--- src/rtl/operand_fetch.sv ---
// Operand fetch stage: reads the register bank, tracks in-flight writes in a scoreboard,
// and stalls decode on RAW/WAW hazards. Define OPERAND_FETCH_BYPASS_EN to forward writeback data.
module operand_fetch #(
    parameter int XLEN = 32,
    parameter int AW   = 5
) (
    input  logic            clk,
    input  logic            rst_n,
    input  logic            dec_valid_i,
    output logic            dec_ready_o,
    input  logic [AW-1:0]   dec_rs1_i,
    input  logic [AW-1:0]   dec_rs2_i,
    input  logic            dec_use_rs1_i,
    input  logic            dec_use_rs2_i,
    input  logic [AW-1:0]   dec_rd_i,
    input  logic            dec_rd_wr_i,
    output logic [AW-1:0]   rf_rs1_addr_o,
    output logic [AW-1:0]   rf_rs2_addr_o,
    input  logic [XLEN-1:0] rf_rs1_data_i,
    input  logic [XLEN-1:0] rf_rs2_data_i,
    input  logic            wb_en_i,
    input  logic [AW-1:0]   wb_addr_i,
    input  logic [XLEN-1:0] wb_data_i,
    output logic            ex_valid_o,
    input  logic            ex_ready_i,
    output logic [XLEN-1:0] ex_rs1_o,
    output logic [XLEN-1:0] ex_rs2_o,
    output logic [AW-1:0]   ex_rd_o,
    output logic            ex_rd_wr_o,
    output logic            busy_o
);

    localparam int DEPTH = 1 << AW;

`ifdef OPERAND_FETCH_BYPASS_EN
    localparam logic BYPASS_EN = 1'b1;
`else
    localparam logic BYPASS_EN = 1'b0;
`endif

    // Returns {ready, operand} for one source register.
    function automatic logic [XLEN:0] select_src(
        input logic            use_src,
        input logic [AW-1:0]   addr,
        input logic [XLEN-1:0] rf_data,
        input logic            pend,
        input logic            wb_en,
        input logic [AW-1:0]   wb_addr,
        input logic [XLEN-1:0] wb_data
    );
        logic [XLEN:0] res;
        if (!use_src || (addr == {AW{1'b0}})) begin
            res = {1'b1, {XLEN{1'b0}}};
        end else if (BYPASS_EN && wb_en && (wb_addr == addr)) begin
            res = {1'b1, wb_data};
        end else begin
            res = {~pend, rf_data};
        end
        return res;
    endfunction

    logic [DEPTH-1:0] pending_r;
    logic [DEPTH-1:0] pending_set_s;
    logic [DEPTH-1:0] pending_clr_s;
    logic [DEPTH-1:0] pending_nxt_s;

    logic             ex_valid_r;
    logic [XLEN-1:0]  ex_rs1_r;
    logic [XLEN-1:0]  ex_rs2_r;
    logic [AW-1:0]    ex_rd_r;
    logic             ex_rd_wr_r;

    logic [XLEN:0]    src1_s;
    logic [XLEN:0]    src2_s;
    logic             waw_s;
    logic             hazard_s;
    logic             slot_free_s;
    logic             dec_ready_s;
    logic             accept_s;
    logic             rd_tracked_s;
    logic             wb_clear_s;

    assign rf_rs1_addr_o = dec_rs1_i;
    assign rf_rs2_addr_o = dec_rs2_i;

    // Source readiness and operand selection.
    always_comb begin
        src1_s = select_src(dec_use_rs1_i, dec_rs1_i, rf_rs1_data_i, pending_r[dec_rs1_i],
                            wb_en_i, wb_addr_i, wb_data_i);
        src2_s = select_src(dec_use_rs2_i, dec_rs2_i, rf_rs2_data_i, pending_r[dec_rs2_i],
                            wb_en_i, wb_addr_i, wb_data_i);
    end

    // Hazard detection and handshake; a writeback to rd in this cycle lifts the WAW stall.
    always_comb begin
        rd_tracked_s = dec_rd_wr_i && (dec_rd_i != {AW{1'b0}});
        waw_s        = rd_tracked_s && pending_r[dec_rd_i] &&
                       !(wb_en_i && (wb_addr_i == dec_rd_i));
        hazard_s     = !src1_s[XLEN] || !src2_s[XLEN] || waw_s;
        slot_free_s  = !ex_valid_r || ex_ready_i;
        dec_ready_s  = slot_free_s && !hazard_s;
        accept_s     = dec_valid_i && dec_ready_s;
    end

    // Scoreboard next state; a set in the same cycle as a clear of the same index wins.
    always_comb begin
        wb_clear_s = wb_en_i && (wb_addr_i != {AW{1'b0}});
        if (wb_clear_s) begin
            pending_clr_s = {{(DEPTH-1){1'b0}}, 1'b1} << wb_addr_i;
        end else begin
            pending_clr_s = {DEPTH{1'b0}};
        end
        if (accept_s && rd_tracked_s) begin
            pending_set_s = {{(DEPTH-1){1'b0}}, 1'b1} << dec_rd_i;
        end else begin
            pending_set_s = {DEPTH{1'b0}};
        end
        pending_nxt_s = (pending_r & ~pending_clr_s) | pending_set_s;
    end

    // Scoreboard register.
    always_ff @(posedge clk or negedge rst_n) begin
        if (!rst_n) begin
            pending_r <= {DEPTH{1'b0}};
        end else begin
            pending_r <= pending_nxt_s;
        end
    end

    // Execute-stage pipeline register; holds its contents while execute is stalled.
    always_ff @(posedge clk or negedge rst_n) begin
        if (!rst_n) begin
            ex_valid_r <= 1'b0;
            ex_rs1_r   <= {XLEN{1'b0}};
            ex_rs2_r   <= {XLEN{1'b0}};
            ex_rd_r    <= {AW{1'b0}};
            ex_rd_wr_r <= 1'b0;
        end else if (accept_s) begin
            ex_valid_r <= 1'b1;
            ex_rs1_r   <= src1_s[XLEN-1:0];
            ex_rs2_r   <= src2_s[XLEN-1:0];
            ex_rd_r    <= dec_rd_i;
            ex_rd_wr_r <= dec_rd_wr_i;
        end else if (ex_ready_i) begin
            ex_valid_r <= 1'b0;
        end else begin
            ex_valid_r <= ex_valid_r;
        end
    end

    assign dec_ready_o = dec_ready_s;
    assign ex_valid_o  = ex_valid_r;
    assign ex_rs1_o    = ex_rs1_r;
    assign ex_rs2_o    = ex_rs2_r;
    assign ex_rd_o     = ex_rd_r;
    assign ex_rd_wr_o  = ex_rd_wr_r;
    assign busy_o      = |pending_r;

endmodule

--- config.mk ---
export PLATFORM = asap7
export DESIGN_NAME = operand_fetch
export DESIGN_NICKNAME = d
export VERILOG_FILES = /design/src/rtl/operand_fetch.sv
export SDC_FILE = /design/constraint.sdc
export NUM_CORES = 1
export LEC_CHECK = 0
export BUFFER_PORTS_ARGS = -buffer_cell BUFx4_ASAP7_75t_R
export CAP_MARGIN = 20
export CORE_MARGIN = 2
export CORE_UTILIZATION = 59
export CORNER = BC
export DETAILED_ROUTE_END_ITERATION = 12
export GPL_TIMING_DRIVEN = 0
export PLACE_DENSITY = 0.93
export REMOVE_ABC_BUFFERS = 1
export SYNTH_ARGS = -nofsm -noshare
export SYNTH_HDL_FRONTEND = slang
export SYNTH_SLANG_ARGS = --single-unit
--- constraint.sdc ---
# times in ps, capacitances in fF
create_clock -name clk -period 360 [get_ports clk]
set_input_delay 18 -clock clk [delete_from_list [all_inputs] [get_ports clk]]
set_output_delay 18 -clock clk [all_outputs]
set_load 2 [all_outputs]
==> summary.txt, run 1 <==
Run status
  • Status: finished with violations
  • Failing checks: negative hold slack, max-slew violations

Global routing
  • M3 Track Usage GR: 0.204
  • Vias in the first global route: 7332
  • Grt total ovfl: 0
  • Grt M2 use: 0.244
  • Grt peak-use layer: M2
  • Largest net degree at the start of global routing: 103
  • M4 Usage GRT: 0.0638
  • GRT Resource Usage Total: 0.110
  • First-pass GRT wire length: 4040 um

Floorplan
  • # IOs: 207
  • Core ar.: 163 sq um
  • Initial Util: 0.607
  • Die width: 17.0 um
  • Die ar.: 287 sq um
  • Die H: 17.0 um
  • Rows: 47

Clock tree
  • Deepest clock path buffer count: 2
  • Clock latency on the worst-skew pair: 51 ps
  • Post-CTS Setup Bufs: 0
  • CTS Root Cell: BUFx4
  • TritonCTS clock tree: done
  • CTS Buf Count: 9
  • Clk sinks: 102
  • Worst-path clk slew: 23 ps
  • Max H-tree Level: 3

STA
  • Fmax: 2.83 GHz
  • Slew Viols, Final: 41
  • Hold slack: -17.0 ps
  • Fin Clk Skew: 3.97 ps
  • Setup ws final: 6.70 ps
  • Tcrit/Tclk final: 0.981
  • Final Hold Viols: 6
  • Slew at the pin with the worst max-slew slack: 384 ps
  • RSZ-0062 raised after global routing: no
  • Number of setup violations in the final report: 0
  • Fin Setup TNS: 0 ps
  • Slew HR: -0.200
  • Min Tclk post-route: 353 ps

Final layout
  • Antenna diodes: 0
  • Layout Utilization: 0.734
  • Syn-to-layout area delta: 20.9%
  • Share of layout cells above drive strength 1: 0.415
  • Nets: 1106
  • Fin area: 120 sq um
  • Final std cells w/o fill: 1080

Power and ir drop
  • Cell Int Power: 1.04 mW
  • Peak supply drop: 3760 uV
  • Switching share of total power: 0.349
  • Pwr dens: 13400 nW/um^2
  • Static leakage: 63.5 nW
  • Clk network pwr share: 0.149
  • Sequential Power Share: 0.384
  • Gate power share: 0.468
  • Pwr Total: 1.60 mW
  • Psw: 0.559 mW

Logic synthesis
  • Synth async-reset ratio: 1.00
  • Count leader, synth: INVx1
  • Share of the synthesized area in the top cell type: 0.391
  • Commonest cells in the netlist: 120 x INVx1, 102 x DFFASRHQNx1, 77 x OA21x2
  • Sequential share of the synthesized area: 0.391
  • Post-Syn Instances: 761
  • Synth area leader: DFFASRHQNx1
  • Yosys reg bits: 102
  • Yosys Warn Count: 1
  • Synth Cell Area: 99.0 sq um
  • Distinct cells, synth: 34
  • Synth top area cells: DFFASRHQNx1 39%, OA21x2 7.9%, OR4x1 7.5%
  • Most used DFF post-synth: DFFASRHQNx1
  • Mean Syn Cell Area: 0.130 sq um

Placed design
  • Gpl congestion: 0.581
  • Dpl cells: 1058
  • Place WS: -59.0 ps
  • Number of I/O port buffers: 174
  • Hpwl dp: 1850 um
  • Placement Cell Area: 117 sq um

Min path
  • Type of the tightest min-delay check: input pin to async pin

Worst setup path
  • Crit Path Max Fanout: 39
  • Crit path arrival time: 391 ps
  • Critical Path RT: 398 ps
  • Startpoint type of the worst setup path: register
  • CP endpoint kind: register
  • Kind of critical path: register to register

Flow run
  • Max Cap Violations: 0

Route
  • Post-Route WL: 2670 um
  • Remaining DRCs: 0
  • Post-route antenna net violation count: 0
  • Iter 0 DRT Violations: 351
  • Vias: 8221
  • Routed WL per cell: 2.47 um
  • TritonRoute pass-1 iters: 4
  • Vias per cell: 7.61
critical path: stages (launching register included):
cell and delay, ps:
DFFASRHQNx1 65, NAND2x1 9, OA211x2 26, OR3x1 20, AO221x1 26, OA211x2 61
NOR3x2 50, BUFx16f 29, OA21x2 25
cell type report:
type,count,area [sq um]
Clock buffer,11,1.22
Clock inverter,4,0.569
Fill cell,854,43.5
Inverter,121,5.31
Multi-Input combinational cell,465,47.6
Sequential cell,102,38.7
Tap cell,94,2.74
Tie cell,102,4.46
Timing Repair Buffer,181,19.0
registers in the layout, summed over array words and instances, names as in the netlist:
signal and count:
pending_r 31, ex_valid_o 1, ex_rd_wr_o 1, ex_rs1_o 32
ex_rs2_o 32, ex_rd_o 5
kinds of logic after synthesis:
family | Yosys count | share of synthesized area
simple gates | 271 | 0.255
buf+inv | 196 | 0.133
compound gates | 189 | 0.218
flops | 102 | 0.391
other cells | 1 | 0.000442
xor+xnor | 2 | 0.00324
power by group through the flow:
stage | Combinational [mW] | Clock (mW) | Sequential (mW)
final | 0.750 | 0.239 | 0.615
after global routing | 0.782 | 0.252 | 0.620
after CTS | 0.752 | 0.239 | 0.613
after detailed placement | 0.744 | 0 | 0.626
after global placement | 0.736 | 0 | 0.622
after floorplan | 0.445 | 0 | 0.613
worst paths after layout:
path,start,to,slack (ps),cells past startpoint
worst max-delay path,pending_r[31]$_DFF_PN0_,ex_rs1_o[2]$_DFFE_PN0P_,7,8
worst min-delay path,rst_n,ex_rs1_o[15]$_DFFE_PN0P_,-17,2
worst max register to register,pending_r[31]$_DFF_PN0_,ex_rs1_o[2]$_DFFE_PN0P_,7,8
worst min register to register,ex_rs1_o[1]$_DFFE_PN0P_,ex_rs1_o[1]$_DFFE_PN0P_,49,2
max in group asynchronous,rst_n,ex_rs1_o[21]$_DFFE_PN0P_,249,2
min in group clk,dec_rd_i[4],pending_r[31]$_DFF_PN0_,8,3
layer usage:
metal | wire, um | up-vias | part of all wire
M7 | 0 | - | 0
M6 | 0 | 0 | 0
M5 | 124 | 4 | 0.047
M4 | 487 | 96 | 0.18
M3 | 1200 | 815 | 0.45
M2 | 850 | 4350 | 0.32
M1 | - | 2956 | -
timing repair:
item | 4_1_cts | 5_1_grt
endpoints found under the hold margin | 2 | 6
gates resized for setup | 0 | 0
endpoints found under the setup margin | 103 | 0
hold buffers | 3 | 1
layout by cell type (no fill, tap or decap), types with 2 or more instances in the layout:
cell type / instances
BUFx2: 5
XOR2x2: 2
AND5x1: 4
INVx4: 2
AO21x1: 13
OA211x2: 34
NAND2x1: 59
AOI21x1: 13
TIEHIx1: 102
OR3x1: 11
AND3x1: 28
OR4x1: 73
OA31x2: 3
AOI221x1: 3
AO21x2: 10
OA21x2: 77
AO221x1: 6
NOR2x1: 6
OA33x2: 3
DFFASRHQNx1: 102
AND4x1: 12
INVx1: 120
AO31x2: 3
BUFx4: 183
BUFx16f: 3
AO32x1: 19
OAI21x1: 4
AND2x2: 76
No activity file was read; power rests on OpenSTA's default activity.
==> run 2, diff against run 1 <==
- ABC_AREA: default -> 1
- CORE_UTILIZATION: 59 -> 60
- PLACE_DENSITY: 0.93 -> 0.94
==> run 2 against run 1 <==
Net effect:
- the flow still finishes with violations (negative hold slack, max-slew violations)
- worst setup slack got worse by 5.4 ps
- clock-buffer cell count decreased by 1
- wire length increased by 6.7%
- sequential cell count unchanged
- fmax decreased by 1.5%
- synthesized cell count increased by 6.2%
- first-iteration DRC count decreased by 13%
- area after synthesis increased by 11%
- critical path depth increased by 4
- register-to-register slack improved by 5 ps
- clock power increased by 5%
- die area increased by 6.7%
- largest power group unchanged
==> summary.txt, run 2 <==
Placed design
  • Place WS: -101 ps
  • Number of I/O port buffers: 174
  • Hpwl dp: 1980 um
  • Placement Cell Area: 128 sq um
  • Dpl cells: 1110
  • Gpl congestion: 0.654

Floorplan
  • Rows: 49
  • Die width: 17.5 um
  • # IOs: 207
  • Die H: 17.5 um
  • Initial Util: 0.616
  • Die ar.: 307 sq um
  • Core ar.: 178 sq um

Final layout
  • Final std cells w/o fill: 1166
  • Fin area: 133 sq um
  • Commonest non-fill, non-tap cell in the layout: BUFx4
  • Antenna diodes: 0
  • Nets: 1187
  • Share of layout cells above drive strength 1: 0.307
  • Commonest cells after routing, fill and taps aside: 183 x BUFx4, 136 x OAI21x1, 112 x INVx1, 102 x DFFASRHQNx1, 102 x TIEHIx1
  • Syn-to-layout area delta: 21.5%
  • Layout Utilization: 0.748

Global routing
  • Grt total ovfl: 0
  • Vias in the first global route: 7675
  • First-pass GRT wire length: 4280 um
  • GRT Resource Usage Total: 0.108
  • Largest net degree at the start of global routing: 103

Worst setup path
  • Cell mode on critical path: OAI21x1
  • Crit path arrival time: 394 ps
  • FF-to-FF path depth: 12
  • Worst path cell trace: BUFx2, BUFx4, INVx2, AND3x1, AO21x2, AOI21x1, OAI21x1, OAI21x1, NOR2x2, NAND2x2, INVx6, OAI21x1
  • Startpoint type of the worst setup path: input pin
  • Slowest stage delay, CP: 37 ps
  • Kind of critical path: input pin to register
  • CP max-delay cell: AO21x2
  • Crit Path Max Fanout: 70
  • CP endpoint kind: register
  • Critical Path RT: 395 ps

Logic synthesis
  • Sequential share of the synthesized area: 0.353
  • Distinct cells, synth: 35
  • Complex-gate fraction of the synthesized area: 0.269
  • Mean Syn Cell Area: 0.136 sq um
  • Most used DFF post-synth: DFFASRHQNx1
  • Post-Syn Instances: 808
  • Count leader, synth: OAI21x1
  • Yosys Warn Count: 1
  • Synth top area cells: DFFASRHQNx1 35%, OAI21x1 14%, NAND3x1 10%
  • Main combinational cell family by area after synthesis: compound AO/OA/AOI/OAI gates
  • Yosys reg bits: 102
  • Synth Cell Area: 110 sq um
  • Share of the synthesized area in the top cell type: 0.353
  • Synth area leader: DFFASRHQNx1
  • Commonest cells in the netlist: 136 x OAI21x1, 113 x INVx1, 102 x DFFASRHQNx1
  • Adder-Cell Fraction of Synth Area: 0
  • Simple-Gate Fraction of Synth Area: 0.251
  • Xor-xnor portion of the synthesized cell area: 0.00732
  • Synth async-reset ratio: 1.00

STA
  • Number of setup violations in the final report: 0
  • Slew Viols, Final: 35
  • Fmax: 2.79 GHz
  • Slew at the pin with the worst max-slew slack: 354 ps
  • Min Tclk post-route: 359 ps
  • Tcrit/Tclk final: 0.997
  • Hold slack: -1.02 ps
  • Fin Clk Skew: 4.46 ps
  • Slew HR: -0.105
  • Fin Setup TNS: 0 ps
  • Setup ws final: 1.26 ps
  • Final Hold Viols: 1

Route
  • Vias: 8733
  • Vias per cell: 7.49
  • Post-Route WL: 2840 um
  • Remaining DRCs: 0
  • Post-route antenna net violation count: 0
  • Iter 0 DRT Violations: 307
  • Routed WL per cell: 2.44 um
  • TritonRoute pass-1 iters: 5

Clock tree
  • TritonCTS clock tree: done
  • Deepest clock path buffer count: 2
  • CTS Root Cell: BUFx4
  • Clk sinks: 102
  • Worst-path clk slew: 24 ps
  • Max H-tree Level: 3
  • CTS Buf Count: 9
  • Clock latency on the worst-skew pair: 51 ps

Run status
  • Status: finished with violations
  • Failing checks: negative hold slack, max-slew violations

Power and ir drop
  • Pwr Total: 1.57 mW
  • Pwr dens: 11800 nW/um^2
  • Static leakage: 64.2 nW
  • Peak supply drop: 3770 uV

Min path
  • Type of the tightest min-delay check: input pin to async pin

Flow run
  • Max Cap Violations: 0
-- run 2: worst max-delay path: cells and delay by family --
kind / cells / cell delay [ps]
buffers and inverters: 4 / 97
AO/OA/AOI/OAI: 5 / 121
AND/OR/NAND/NOR: 3 / 84
-- run 2: power by group --
part	internal (mW)	switching [mW]
Clock	0.0872	0.163
Sequential	0.507	0.130
Combinational	0.325	0.360
Total	0.919	0.652
-- run 2: what timing repair did --
action,CTS,global route
pin swaps,1,2
gates cloned,0,1
gates resized for setup,1,0
endpoints found under the setup margin,86,54
hold endpoints to repair,43,1
setup buffers,1,1
hold buffers,36,1
-- run 2: layout make-up --
cell class | count | area [sq um]
fill | 742 | 44.7
multi-input combinational | 509 | 57.9
sequential | 102 | 38.7
tie | 102 | 4.46
tap | 98 | 2.86
clock buffer | 10 | 1.09
clock inverter | 6 | 1.04
timing repair buffer | 215 | 21.3
inverter | 124 | 5.76
-- run 2: logic make-up after synthesis --
kind of cell,after synthesis
AND/OR/NAND/NOR,242
buffers and inverters,197
AO/OA/AOI/OAI,261
other,1
XOR/XNOR,5
flip-flops,102
-- run 2: per-layer routing --
| metal | global-route usage | share of wire | wire length [um] | vias up |
|---|---|---|---|---|
| M7 | 0.000186 | 0 | 0 | - |
| M6 | 0 | 0 | 0 | 0 |
| M5 | 0.0299 | 0.043 | 121 | 0 |
| M4 | 0.0328 | 0.15 | 421 | 100 |
| M3 | 0.218 | 0.49 | 1410 | 909 |
| M2 | 0.247 | 0.32 | 896 | 4602 |
| M1 | - | - | - | 3122 |
-- run 2: worst paths after layout --
kind	start	endpoint	slack, ps
max	dec_rd_i[2]	ex_rs1_o[16]$_DFFE_PN0P_	1
min	rst_n	ex_rs2_o[26]$_DFFE_PN0P_	-1
max reg2reg	pending_r[27]$_DFF_PN0_	ex_rs1_o[16]$_DFFE_PN0P_	12
min reg2reg	ex_rs1_o[3]$_DFFE_PN0P_	ex_rs1_o[3]$_DFFE_PN0P_	38
max in group asynchronous	rst_n	ex_rs1_o[14]$_DFFE_PN0P_	312
min in group clk	rf_rs2_data_i[29]	ex_rs2_o[29]$_DFFE_PN0P_	2
==> run 3, diff against run 2 <==
--- a/config.mk
+++ b/config.mk
@@ -9,3 +9,2 @@
 export BUFFER_PORTS_ARGS = -buffer_cell BUFx4_ASAP7_75t_R
-export CAP_MARGIN = 20
 export CORE_MARGIN = 2
@@ -13,2 +12,3 @@
 export CORNER = BC
+export CTS_BUF_LIST = BUFx4_ASAP7_75t_R BUFx8_ASAP7_75t_R BUFx16f_ASAP7_75t_R
 export DETAILED_ROUTE_END_ITERATION = 12
==> constraint.sdc (replaced) <==
# times in ps, capacitances in fF
create_clock -name clk -period 360 [get_ports clk]
set_input_delay 54 -clock clk [delete_from_list [all_inputs] [get_ports clk]]
set_output_delay 54 -clock clk [all_outputs]
set_load 2 [all_outputs]
==> run 3 against run 2 <==
Net effect:
- the flow now finishes without violations
- sequential share of layout area is 0.48 points higher
- core utilization is 1.2 points lower
- register-to-register slack better by 32 ps
- wire length is 5.2% lower
- sequential cell count stayed put
- fmax is 1.8% higher
- sequential power hardly changed
- via count is 3.0% lower
- critical path depth is 2 higher
- worst setup slack better by 6.4 ps
- clock skew hardly changed
- largest power group unchanged
- highest routed layer unchanged
==> summary.txt, run 3 (synthesized netlist as in run 2, its figures left out) <==
Floorplan
  • Die width: 17.5 um
  • Core ar.: 178 sq um
  • Die ar.: 307 sq um
  • # IOs: 207
  • Initial Util: 0.616
  • Die H: 17.5 um
  • Rows: 49

Run status
  • Status: completed

Power and ir drop
  • Gate power share: 0.433
  • Sequential Power Share: 0.408
  • Static leakage: 63.1 nW
  • Psw: 0.643 mW
  • Switching share of total power: 0.413
  • Pwr dens: 11900 nW/um^2
  • Clk network pwr share: 0.159
  • Cell Int Power: 0.915 mW
  • Peak supply drop: 3830 uV

Worst setup path
  • WP buf/inv: 4
  • Worst path cell trace: BUFx4, INVx3, OA21x2, OAI21x1, NAND2x1, NAND2x1, NAND2x1, NAND2x1, OAI21x1, NOR2x2, BUFx6f, NAND2x2, INVx6, OAI21x1
  • Slowest stage delay, CP: 40 ps
  • Worst R2R Setup Slack: 44 ps
  • Cell mode on critical path: NAND2x1
  • CP endpoint kind: register
  • Crit path arrival time: 389 ps
  • Reg2reg start: pending_r[27]$_DFF_PN0_
  • Crit path depth: 14
  • Crit Path Max Fanout: 70
  • Setup crit end: ex_rs1_o[15]$_DFFE_PN0P_
  • FF-to-FF path depth: 13
  • Critical path's top delay family: buffers and inverters
  • Kind of critical path: input pin to register
  • Capture point of the worst reg-to-reg path: ex_rs1_o[15]$_DFFE_PN0P_
  • Worst Setup SP: dec_rs1_i[0]
  • Startpoint type of the worst setup path: input pin
  • CP max-delay cell: INVx3
  • Critical Path RT: 396 ps

Final layout
  • Commonest non-fill, non-tap cell in the layout: BUFx4
  • Fin area: 131 sq um
  • Antenna diodes: 0
  • Nets: 1155
  • Commonest cells after routing, fill and taps aside: 183 x BUFx4, 136 x OAI21x1, 112 x INVx1, 102 x DFFASRHQNx1, 102 x TIEHIx1
  • Syn-to-layout area delta: 19.5%
  • Share of layout cells above drive strength 1: 0.287

STA
  • Tcrit/Tclk final: 0.979
  • Final Hold Viols: 0
  • Fmax: 2.84 GHz
  • Fin Clk Skew: 4.46 ps
  • RSZ-0062 raised after global routing: no
  • Slew at the pin with the worst max-slew slack: 296 ps
  • Slew Viols, Final: 0
  • Hold slack: 22.8 ps
  • Min Tclk post-route: 352 ps
  • Number of setup violations in the final report: 0
  • Slew HR: 0.0755

Route
  • Remaining DRCs: 0
  • Routed WL per cell: 2.38 um
  • TritonRoute pass-1 iters: 4
  • Vias per cell: 7.47
  • Post-route antenna net violation count: 0
  • Vias: 8475
  • Iter 0 DRT Violations: 292
  • Post-Route WL: 2700 um

Global routing
  • Largest net degree at the start of global routing: 103
  • First-pass GRT wire length: 4070 um
  • GRT Resource Usage Total: 0.103
  • Vias in the first global route: 7375
  • Grt total ovfl: 0

Clock tree
  • Deepest clock path buffer count: 2
  • Hold Buf Count CTS: 0
  • CTS Buf Count: 9
  • CTS Root Cell: BUFx4
  • Clock latency on the worst-skew pair: 51 ps
  • Clk sinks: 102
  • Max H-tree Level: 3
  • TritonCTS clock tree: done
  • Worst-path clk slew: 23 ps

Min path
  • Type of the tightest min-delay check: input pin to register

Flow run
  • Max Cap Violations: 0

Placed design
  • Placement Cell Area: 128 sq um
  • Gpl congestion: 0.654
  • Number of I/O port buffers: 174
  • Hpwl dp: 1980 um
run 3: cell types whose count changed in the layout (fill, tap and decap cells not counted):
| cell | delta |
|---|---|
| BUFx2 | -37 |
| BUFx3 | +4 |
| BUFx6f | +1 |
| OR4x1 | -1 |
| OR4x2 | +1 |
run 3: worst min-delay path by stage:
stage | from | endpoint | slack [ps] | cells after the start
global route | dec_rd_wr_i | ex_rd_wr_o$_DFFE_PN0P_ | 21 | 3
global placement | ex_rs1_o[27]$_DFFE_PN0P_ | ex_rs1_o[27]$_DFFE_PN0P_ | 38 | 1
finish | dec_rd_wr_i | ex_rd_wr_o$_DFFE_PN0P_ | 23 | 3
floorplan | ex_rd_o[0]$_DFFE_PN0P_ | ex_rd_o[0]$_DFFE_PN0P_ | 37 | 1
CTS | dec_rd_wr_i | ex_rd_wr_o$_DFFE_PN0P_ | 22 | 3
detailed placement | ex_rs1_o[19]$_DFFE_PN0P_ | ex_rs1_o[19]$_DFFE_PN0P_ | 38 | 1
run 3: per-stage QoR:
| stage | power, mW | utilization | TNS, ps | std cells | worst slack [ps] |
|---|---|---|---|---|---|
| floorplan | 1.02 | - | -30696 | 836 | -328 |
| global placement | 1.31 | 0.716 | -44524 | 1108 | -471 |
| detailed placement | 1.31 | 0.719 | -11200 | 1110 | -137 |
| CTS | 1.55 | 0.736 | 0 | 1134 | 28.0 |
| global route | 1.60 | 0.736 | 0 | 1134 | 0.813 |
| finish | 1.56 | 0.736 | 0 | 1134 | 7.68 |
run 3: power by group through the flow:
stage | clock network, mW | registers, mW | logic [mW]
after floorplan | 0 | 0.618 | 0.406
after global placement | 0 | 0.640 | 0.666
after detailed placement | 0 | 0.644 | 0.668
after CTS | 0.248 | 0.632 | 0.675
after global routing | 0.259 | 0.640 | 0.701
final | 0.248 | 0.635 | 0.674
run 3: final cells by class:
cell class / instances / area, sq um
Multi-Input combinational cell: 509 / 58.0
Tie cell: 102 / 4.46
Clock inverter: 6 / 1.04
Tap cell: 98 / 2.86
Sequential cell: 102 / 38.7
Inverter: 124 / 5.76
Fill cell: 799 / 46.9
Timing Repair Buffer: 183 / 19.1
Clock buffer: 10 / 1.09
run 3: worst register-to-register path: cells and delay by family (launching register included):
| kind | cells | stage delay [ps] |
|---|---|---|
| simple gates | 6 | 76 |
| buf+inv | 3 | 71 |
| compound gates | 4 | 108 |
| flops | 1 | 48 |
run 3: layer usage:
| metal | vias up | GRT usage | wire, um |
|---|---|---|---|
| M5 | 0 | 0.0310 | 127 |
| M4 | 110 | 0.0307 | 390 |
| M3 | 797 | 0.202 | 1300 |
| M6 | 0 | 0 | 0 |
| M7 | - | 0 | 0 |
| M1 | 3058 | - | - |
| M2 | 4510 | 0.240 | 876 |
run 3: what timing repair did:
action                                  4_1_cts  5_1_grt
endpoints found under the setup margin       87        0
setup buffers                                 7        0
endpoints found under the hold margin         0        0
gates resized for setup                       2        0
